## config.mk

```make
export PLATFORM = asap7
export DESIGN_NAME = rr_arb_4
export DESIGN_NICKNAME = d
export VERILOG_FILES = /design/src/rtl/rr_arb_4_pkg.sv /design/src/rtl/rr_arb_4_gnt_dec.sv /design/src/rtl/rr_arb_4.sv
export SDC_FILE = /design/constraint.sdc
export NUM_CORES = 1
export LEC_CHECK = 0
export BUFFER_PORTS_ARGS = -buffer_cell BUFx2_ASAP7_75t_R
export CELL_PAD_IN_SITES_DETAIL_PLACEMENT = 2
export CELL_PAD_IN_SITES_GLOBAL_PLACEMENT = 2
export CORE_MARGIN = 1
export CORE_UTILIZATION = 39
export CORNER = TC
export DETAILED_ROUTE_END_ITERATION = 10
export PLACE_DENSITY = 0.89
export SLEW_MARGIN = 20
export SYNTH_ARGS = -nofsm -noshare
export SYNTH_HDL_FRONTEND = slang
export SYNTH_SLANG_ARGS = --single-unit
export TNS_END_PERCENT = 1
```

## constraint.sdc

```tcl
# times in ps, capacitances in fF
create_clock -name clk -period 600 [get_ports clk]
set_input_delay 120 -clock clk [delete_from_list [all_inputs] [get_ports clk]]
set_output_delay 120 -clock clk [all_outputs]
set_load 5 [all_outputs]
```

## src/rtl/rr_arb_4_pkg.sv

```systemverilog
// Shared definitions for the four-requester round-robin arbiter:
// state encodings, sizing constants and the rotating-priority pick helper.
package rr_arb_4_pkg;

    // Number of requesting clients and width of the binary owner index
    localparam int NUM_REQ = 4;
    localparam int ID_W    = 2;

    // Width of the grant-hold counter; it saturates at its all-ones value
    localparam int HOLD_W                = 8;
    localparam logic [HOLD_W-1:0] HOLD_SAT = '1;

    // Arbiter states: waiting for requests, or a client owns the resource
    typedef enum logic {
        ST_IDLE  = 1'b0,
        ST_GRANT = 1'b1
    } arb_state_t;

    // Round-robin selection: the first set request bit found when scanning
    // ptr, ptr+1, ptr+2, ptr+3 (wrapping mod 4). Returns 0 when nothing is
    // requested; callers only use the result when at least one bit is set.
    function automatic logic [ID_W-1:0] rr_pick(
        input logic [NUM_REQ-1:0] req_vec,
        input logic [ID_W-1:0]    ptr
    );
        logic [ID_W-1:0] idx;
        logic            found;
        rr_pick = '0;
        found   = 1'b0;
        for (int k = 0; k < NUM_REQ; k++) begin
            idx = ptr + ID_W'(k);
            if (!found && req_vec[idx]) begin
                rr_pick = idx;
                found   = 1'b1;
            end
        end
    endfunction

endpackage

```

## src/rtl/rr_arb_4_gnt_dec.sv

```systemverilog
// 2-to-4 one-hot decoder with enable: turns the registered owner index into
// the grant vector, forcing all-zero when no grant is active.
module gnt_dec_2to4
    import rr_arb_4_pkg::*;
(
    input  logic [ID_W-1:0]    i_sel,
    input  logic               i_en,
    output logic [NUM_REQ-1:0] o_onehot
);

    // One output bit per client, high only for the selected index when enabled
    generate
        for (genvar gi = 0; gi < NUM_REQ; gi++) begin : g_dec
            assign o_onehot[gi] = i_en && (i_sel == ID_W'(gi));
        end
    endgenerate

endmodule

```

## src/rtl/rr_arb_4.sv

```systemverilog
// Four-requester round-robin arbiter. A registered winner index is decoded
// into a one-hot grant that is held until the owner signals done, drops its
// request, or reaches the hold limit (HOLD_MAX cycles, 0 = no limit).
// Every output comes from registered state; req/done only affect next state.
module rr_arb_4
    import rr_arb_4_pkg::*;
#(
    parameter int HOLD_MAX = 16
)(
    input  logic               clk,
    input  logic               rst,
    input  logic [NUM_REQ-1:0] req,
    input  logic               done,
    output logic [NUM_REQ-1:0] gnt,
    output logic [ID_W-1:0]    gnt_id,
    output logic               gnt_valid,
    output logic               timeout
);

    // Counter value seen on the last permitted grant cycle. A grant starts
    // with the counter at 0, so releasing at HOLD_MAX-1 yields exactly
    // HOLD_MAX cycles of grant. Unused when the limit is disabled.
    localparam logic [HOLD_W-1:0] HOLD_LAST =
        (HOLD_MAX == 0) ? HOLD_SAT : HOLD_W'(HOLD_MAX - 1);

    // Registered state
    arb_state_t          r_state;
    logic [ID_W-1:0]     r_ptr;
    logic [HOLD_W-1:0]   r_hold_cnt;
    logic [ID_W-1:0]     r_gnt_id;
    logic                r_timeout;

    // Next-state values and decoded conditions
    arb_state_t          w_state_next;
    logic [ID_W-1:0]     w_ptr_next;
    logic [HOLD_W-1:0]   w_hold_next;
    logic [ID_W-1:0]     w_gnt_id_next;
    logic                w_timeout_next;
    logic [ID_W-1:0]     w_pick;
    logic                w_owner_req;
    logic                w_limit_hit;
    logic                w_release;
    logic                w_gnt_active;

    // Rotating-priority winner among the current requests
    assign w_pick       = rr_pick(req, r_ptr);

    // Release conditions for the current owner
    assign w_owner_req  = req[r_gnt_id];
    assign w_limit_hit  = (HOLD_MAX != 0) && (r_hold_cnt == HOLD_LAST);
    assign w_release    = done || !w_owner_req || w_limit_hit;
    assign w_gnt_active = (r_state == ST_GRANT);

    // State register with synchronous reset
    always_ff @(posedge clk) begin
        if (rst) begin
            r_state    <= ST_IDLE;
            r_ptr      <= '0;
            r_hold_cnt <= '0;
            r_gnt_id   <= '0;
            r_timeout  <= 1'b0;
        end else begin
            r_state    <= w_state_next;
            r_ptr      <= w_ptr_next;
            r_hold_cnt <= w_hold_next;
            r_gnt_id   <= w_gnt_id_next;
            r_timeout  <= w_timeout_next;
        end
    end

    // Next-state logic: arbitrate in IDLE, count and watch for release in GRANT
    always_comb begin
        w_state_next   = r_state;
        w_ptr_next     = r_ptr;
        w_hold_next    = r_hold_cnt;
        w_gnt_id_next  = r_gnt_id;
        w_timeout_next = 1'b0;
        case (r_state)
            ST_IDLE: begin
                if (|req) begin
                    w_gnt_id_next = w_pick;
                    w_hold_next   = '0;
                    w_state_next  = ST_GRANT;
                end
            end
            ST_GRANT: begin
                if (r_hold_cnt != HOLD_SAT) begin
                    w_hold_next = r_hold_cnt + HOLD_W'(1);
                end
                if (w_release) begin
                    w_state_next   = ST_IDLE;
                    // Next arbitration starts just past the outgoing owner
                    w_ptr_next     = r_gnt_id + ID_W'(1);
                    // Only a pure hold-limit release is flagged as a timeout
                    w_timeout_next = w_limit_hit && !done && w_owner_req;
                end
            end
            default: begin
                w_state_next = ST_IDLE;
            end
        endcase
    end

    // One-hot grant decoded from the registered owner index
    gnt_dec_2to4 u_gnt_dec (
        .i_sel    (r_gnt_id),
        .i_en     (w_gnt_active),
        .o_onehot (gnt)
    );

    assign gnt_id    = r_gnt_id;
    assign gnt_valid = w_gnt_active;
    assign timeout   = r_timeout;

endmodule

```

==> run summary, run 1 <==
Cell leakage power: 12.7 nW
Min-Delay Path Class: register to register
Clk network pwr share: 0.250
Grt M3 use: 0.139
Switching power total: 0.0244 mW
Antenna Diode Count: 0
Launch instance of the worst register-to-register path: gnt_id[0]$_SDFFE_PP0P_
Post-route DRC: 0
Die area: 63.0 um2
Post-layout minimum cycle time: 349 ps
First-pass GRT wire length: 498 um
TritonCTS clock tree: done
CP cell instances: OR3x1 -> INVx1 -> BUFx2
Worst-Skew Late Latency: 44 ps
Area added between synthesis and finish: 15.3%
Critical-path top delay cell: DFFHQNx1_ASAP7_75t_R
Half-perimeter wire length after placement: 232 um
Reg2reg end: gnt_valid$_SDFF_PP0_
Number of buffers created by CTS: 3
Critical path endpoint category: primary output
Capture endpoint of the worst hold path: r_hold_cnt[7]$_SDFFE_PP0P_
R2R depth: 5
Wire length on M2: 118 um
Buffer cell driving the clock tree root: BUFx2_ASAP7_75t_R
Highest clock rate: 2.87 GHz
Final setup violation count: 0
Post-synthesis cell area: 13.7 um2
CTS clock-pin slew for the worst setup and hold paths: 27 ps
Max H-tree Level: 1
Number of core rows: 21
Switch share: 0.343
Fraction of M2 tracks used by global routing: 0.133
Area share of the largest cell type after synthesis: 0.297
M4 demand-to-capacity share in global routing: 0.0207
Fraction of the core area covered by cells at the end of the flow: 0.475
Number of gates resized after cts: 0
Fin Clk Skew: 3.65 ps
DR vias: 1051
Via count of the first global-routing pass: 1108
Post-Synthesis Mean Instance Area: 0.123 um2
Internal cell power: 0.0468 mW
Number of distinct library cell variants in the gate-level netlist after synthesis: 33
Pre-antenna DRT Iters: 2
Largest cells by area after synthesis: DFFHQNx1_ASAP7_75t_R 30%, OA211x2_ASAP7_75t_R 7.6%, OR4x1_ASAP7_75t_R 5.9%
Number of vias per cell after detailed routing: 6.26
Final-report max-slew violation count: 0
Remaining antenna violation count: 0
Outcome: complete, no violations
Least-Margin Pin Slew: 125 ps
Data arrival time at the worst-slack endpoint: 229 ps
Register bit total from synthesis: 14
Initial cell density of the core: 0.412
Category of the most critical setup path: register to primary output
Maximum number of pins on one net before global-route repair: 13
Core Region: 33.4 um2
Cell accounting for the most synthesized area: DFFHQNx1_ASAP7_75t_R
Placed standard-cell area: 15.5 um2
Number of violations of the max-capacitance limit: 0
Number of nets in the layout: 134
Maximum clock path buffer count: 2
Gate power share: 0.273
Number of cells on the worst hold path: 1
Startpoint of the most critical hold path: r_hold_cnt[7]$_SDFFE_PP0P_
Post-synthesis net count: 119
Critical Path Source: gnt_valid$_SDFF_PP0_
Num Clock Sinks: 14
Count of port buffers added during placement: 14
Total setup buffers inserted after CTS: 0
GRT Resource Usage Total: 0.0637
Design area: 15.8 um2
Number of hold-slack violations in the final timing report: 0
Maximum resistive drop on vdd: 3070 uV
Slack of the worst reg-to-reg path: 355 ps
Width of the chip: 7.94 um
Peak fanout along the critical path: 10
Synth warn: 1
Placer congestion estimate: 0.467
Fraction of final layout cells sized beyond drive strength 1: 0.357
Final total negative setup slack: 0 ps
Wire length on M3: 147 um
Worst path required time: 480 ps
Total power per unit cell area: 4490 nW/um2
Startpoint Class: register
Count of hold buffers inserted by post-cts repair: 0
Fraction of the yosys area taken by sequential cells: 0.297
Synthesized instance count: 112
Number of DRC markers in iteration 0: 23
Final Routed Wirelength: 294 um
Y dimension of the die: 7.94 um
Top Usage Layer GRT: M3
Final global-route overflow total: 0
Total length of routed M4 wires: 19 um
Worst stage delay on the critical path: 102 ps
Unrepaired setup endpoints after global routing: false
Sequential fraction of design power: 0.477
Filler Cells Inserted: 234
Final routed wire length divided by cell count: 1.75 um
Tcrit/Tclk final: 0.581
Number of top-level pins: 15
Worst slew margin: 0.610
per-layer routing:
layer / vias to the layer above / part of all wire
M1: 428 / -
M7: - / 0
M6: 0 / 0
M5: 0 / 0.024
M2: 571 / 0.40
M4: 11 / 0.065
M3: 41 / 0.50
logic make-up (layout without fill, tap and decap cells):
family                    Yosys count  count (layout)  share of synthesized area
and+or+nand+nor                    44              44                      0.312
buffers and inverters              24              38                      0.108
DFF                                14              14                      0.297
AOI/OAI and AO/OA                  27              27                      0.247
xor gates and xnor gates            3               3                     0.0361
state kept, by name, indices dropped and copies added (netlist names):
name,flops
timeout,1
r_ptr,2
gnt_id,2
r_hold_cnt,8
gnt_valid,1
placed cells by master (no fill, tap or decap), types with 2 or more instances in the layout:
cell	count
AND2x2_ASAP7_75t_R	3
AND3x1_ASAP7_75t_R	7
AO21x1_ASAP7_75t_R	5
BUFx2_ASAP7_75t_R	17
DFFHQNx1_ASAP7_75t_R	14
INVx1_ASAP7_75t_R	18
NAND2x1_ASAP7_75t_R	5
NOR2x1_ASAP7_75t_R	4
NOR3x1_ASAP7_75t_R	2
OA211x2_ASAP7_75t_R	9
OA21x2_ASAP7_75t_R	4
OR2x2_ASAP7_75t_R	2
OR3x1_ASAP7_75t_R	8
OR4x1_ASAP7_75t_R	8
OR5x1_ASAP7_75t_R	2
XNOR2x2_ASAP7_75t_R	2
power by group through the flow:
stage | Combinational [mW] | Clock [mW] | Sequential [mW]
after detailed placement | 0.0195 | 0 | 0.0352
after floorplan | 0.0188 | 0 | 0.0326
after global placement | 0.0191 | 0 | 0.0351
after CTS | 0.0196 | 0.0181 | 0.0340
final | 0.0194 | 0.0178 | 0.0340
after global routing | 0.0203 | 0.0193 | 0.0342
Yosys cell counts:
library cell and count:
AND2x2_ASAP7_75t_R 3, AND2x4_ASAP7_75t_R 1, AND3x1_ASAP7_75t_R 7, AND4x2_ASAP7_75t_R 1, AND5x1_ASAP7_75t_R 1, AO21x1_ASAP7_75t_R 5
AO31x2_ASAP7_75t_R 1, AOI211x1_ASAP7_75t_R 1, AOI21x1_ASAP7_75t_R 1, AOI221x1_ASAP7_75t_R 1, AOI22x1_ASAP7_75t_R 1, BUFx3_ASAP7_75t_R 1
BUFx4_ASAP7_75t_R 1, BUFx6f_ASAP7_75t_R 2, DFFHQNx1_ASAP7_75t_R 14, INVx1_ASAP7_75t_R 18, INVx3_ASAP7_75t_R 1, INVx8_ASAP7_75t_R 1
NAND2x1_ASAP7_75t_R 5, NOR2x1_ASAP7_75t_R 4, NOR3x1_ASAP7_75t_R 2, OA211x2_ASAP7_75t_R 9, OA21x2_ASAP7_75t_R 4, OA31x2_ASAP7_75t_R 1
OA33x2_ASAP7_75t_R 1, OAI21x1_ASAP7_75t_R 1, OAI22x1_ASAP7_75t_R 1, OR2x2_ASAP7_75t_R 2, OR3x1_ASAP7_75t_R 8, OR4x1_ASAP7_75t_R 8
OR5x1_ASAP7_75t_R 2, XNOR2x1_ASAP7_75t_R 1, XNOR2x2_ASAP7_75t_R 2
worst max path at each step:
| stage | depth (start not counted) | endpoint |
|---|---|---|
| after floorplan | 3 | gnt[1] |
| after global placement | 6 | gnt_id[0]$_SDFFE_PP0P_ |
| after detailed placement | 6 | gnt_id[0]$_SDFFE_PP0P_ |
| after CTS | 3 | gnt[3] |
| after global routing | 3 | gnt[2] |
| final | 3 | gnt[3] |
layout make-up:
class	count	area, um2	share of cell area
tap	42	1.22	0.0773
clock buffer	4	0.335	0.0212
timing repair buffer	14	1.02	0.0644
inverter	20	1.01	0.0635
multi-input combinational	74	8.18	0.516
sequential	14	4.08	0.258
stage by stage:
step           cells  setup WS [ps]  power [mW]  hold WS, ps
2_1_floorplan    112            322      0.0514         67.4
6_report         168            251      0.0712         72.4
3_3_place_gp     164            295      0.0542         72.6
3_5_place_dp     164            291      0.0547         72.8
5_1_grt          168            241      0.0739         76.2
4_1_cts          168            249      0.0717         73.2
worst max-delay path, delay by kind of cell, from the launching register on:
kind | cells | cell delay, ps
buf+inv | 2 | 37
flops | 1 | 102
simple gates | 1 | 45
Power figures use the tool's default switching activity.
==> run 2, diff against run 1 <==
--- a/config.mk
+++ b/config.mk
@@ -9,10 +9,10 @@
 export CELL_PAD_IN_SITES_DETAIL_PLACEMENT = 2
 export CELL_PAD_IN_SITES_GLOBAL_PLACEMENT = 2
 export CORE_MARGIN = 1
-export CORE_UTILIZATION = 39
+export CORE_UTILIZATION = 33
 export CORNER = TC
 export DETAILED_ROUTE_END_ITERATION = 10
-export PLACE_DENSITY = 0.89
+export PLACE_DENSITY = 0.81
 export SLEW_MARGIN = 20
 export SYNTH_ARGS = -nofsm -noshare
 export SYNTH_HDL_FRONTEND = slang
==> constraint.sdc (replaced) <==
# times in ps, capacitances in fF
create_clock -name clk -period 300 [get_ports clk]
set_input_delay 60 -clock clk [delete_from_list [all_inputs] [get_ports clk]]
set_output_delay 60 -clock clk [all_outputs]
set_load 5 [all_outputs]
==> run 2 against run 1 <==
Net effect: cell area rose by 0.74%; wire length is 2.4% lower; critical endpoint is now gnt[2]; total power rose by 99%; register-to-register slack worse by 300 ps; critical path type unchanged; clock power is 97% higher; cell count rose by 2.4%; count of clock-buffer cells in the layout is the same; clock skew is 0.13 ps lower; first-iteration DRC count is 13% higher; worst setup slack worse by 240 ps; die area is 13% higher.
==> run summary, run 2 (synthesized netlist as in run 1, its figures left out) <==
Worst hold-check slack: 47.2 ps
Max H-tree Level: 1
Maximum clock path buffer count: 2
Fraction of final layout cells sized beyond drive strength 1: 0.357
Number of violations of the max-capacitance limit: 0
Wire length on M2: 114 um
TritonCTS clock tree: done
Critical path endpoint category: primary output
Post-route DRC: 0
Number of core rows: 23
Fin Clk Skew: 3.53 ps
Highest clock rate: 3.47 GHz
Cell leakage power: 12.7 nW
Total length of routed M4 wires: 21 um
Core Region: 39.9 um2
CTS clock-pin slew for the worst setup and hold paths: 27 ps
Post-route insts no fill: 172
First-pass GRT wire length: 491 um
Total power per unit cell area: 8860 nW/um2
Outcome: complete, no violations
Die area: 71.5 um2
Commonest non-fill, non-tap cells in the layout: 18 x INVx1_ASAP7_75t_R, 17 x BUFx2_ASAP7_75t_R, 14 x DFFHQNx1_ASAP7_75t_R
Number of gates on the worst path with buffers counted: 3
Number of cells on the worst hold path: 2
Placer congestion estimate: 0.466
Worst path setup slack after routing: 12.1 ps
Count of hold buffers inserted by post-cts repair: 0
Buffer cell driving the clock tree root: BUFx2_ASAP7_75t_R
Final global-route overflow total: 0
Worst-Skew Late Latency: 43 ps
Unrepaired setup endpoints after global routing: false
Least-Margin Pin Slew: 124 ps
GRT Resource Usage Total: 0.0550
Placed standard-cell area: 15.6 um2
Worst stage delay on the critical path: 101 ps
Buffers plus inverters on the worst setup path: 2
Number of DRC markers in iteration 0: 26
Y dimension of the die: 8.45 um
Startpoint Class: register
PnR Total Power: 0.141 mW
Register ranked first by flip-flop count: r_hold_cnt
Final setup violation count: 0
Final total negative setup slack: 0 ps
Number of gates resized after cts: 0
Fraction of the core area covered by cells at the end of the flow: 0.400
Antenna Diode Count: 0
DR vias: 1067
Number of hold-slack violations in the final timing report: 0
Area added between synthesis and finish: 16.1%
Most common cell after layout, fill and taps aside: INVx1_ASAP7_75t_R
Peak fanout along the critical path: 10
Tcrit/Tclk final: 0.960
Category of the most critical setup path: register to primary output
Via count of the first global-routing pass: 1078
Num Clock Sinks: 14
Worst path required time: 240 ps
Maximum resistive drop on vdd: 2520 uV
Data arrival time at the worst-slack endpoint: 228 ps
Design area: 16.0 um2
Min-Delay Path Class: primary input to register
Width of the chip: 8.45 um
DP Worst Slack: 49.8 ps
Pre-antenna DRT Iters: 2
Dominant delay contributor by cell family on the critical path: flip-flops
Critical-path top delay cell: DFFHQNx1_ASAP7_75t_R
Worst slew margin: 0.612
Final Routed Wirelength: 287 um
Number of top-level pins: 15
Max FFs per register: 8
Half-perimeter wire length after placement: 224 um
Post-layout minimum cycle time: 288 ps
Wire length on M3: 144 um
CP cell instances: INVx8 -> AND3x1 -> BUFx2
Final-report max-slew violation count: 0
Placed instance count: 168
Final routed wire length divided by cell count: 1.67 um
Count of port buffers added during placement: 14
Number of nets in the layout: 134
Number of buffers created by CTS: 3
Initial cell density of the core: 0.345
Total setup buffers inserted after CTS: 0
R2R depth: 5
Maximum number of pins on one net before global-route repair: 13
Remaining antenna violation count: 0
Number of vias per cell after detailed routing: 6.20
-- run 2: routing by layer --
metal / GRT usage / vias up / share of wire
M4: 0.0246 / 12 / 0.073
M1: - / 427 / -
M6: 0 / 0 / 0
M7: 0 / - / 0
M3: 0.115 / 38 / 0.50
M5: 0.0101 / 0 / 0.024
M2: 0.117 / 590 / 0.40
-- run 2: final cells by class --
cell class	count	area, um2
timing repair buffer	14	1.02
clock buffer	4	0.335
inverter	20	1.01
tap	46	1.34
fill	257	23.9
sequential	14	4.08
multi-input combinational	74	8.18
-- run 2: final timing paths --
| path | start | to | slack [ps] |
|---|---|---|---|
| max | gnt_valid$_SDFF_PP0_ | gnt[2] | 12 |
| min | rst | r_hold_cnt[0]$_SDFFE_PP0P_ | 47 |
| max reg2reg | gnt_valid$_SDFF_PP0_ | r_hold_cnt[4]$_SDFFE_PP0P_ | 59 |
| min reg2reg | r_hold_cnt[7]$_SDFFE_PP0P_ | r_hold_cnt[7]$_SDFFE_PP0P_ | 72 |
-- run 2: power breakdown --
part | leakage [nW] | switching (mW) | internal (mW)
Combinational | 9.26 | 0.0208 | 0.0178
Clock | 0.341 | 0.0187 | 0.0164
Sequential | 3.11 | 0.00852 | 0.0593
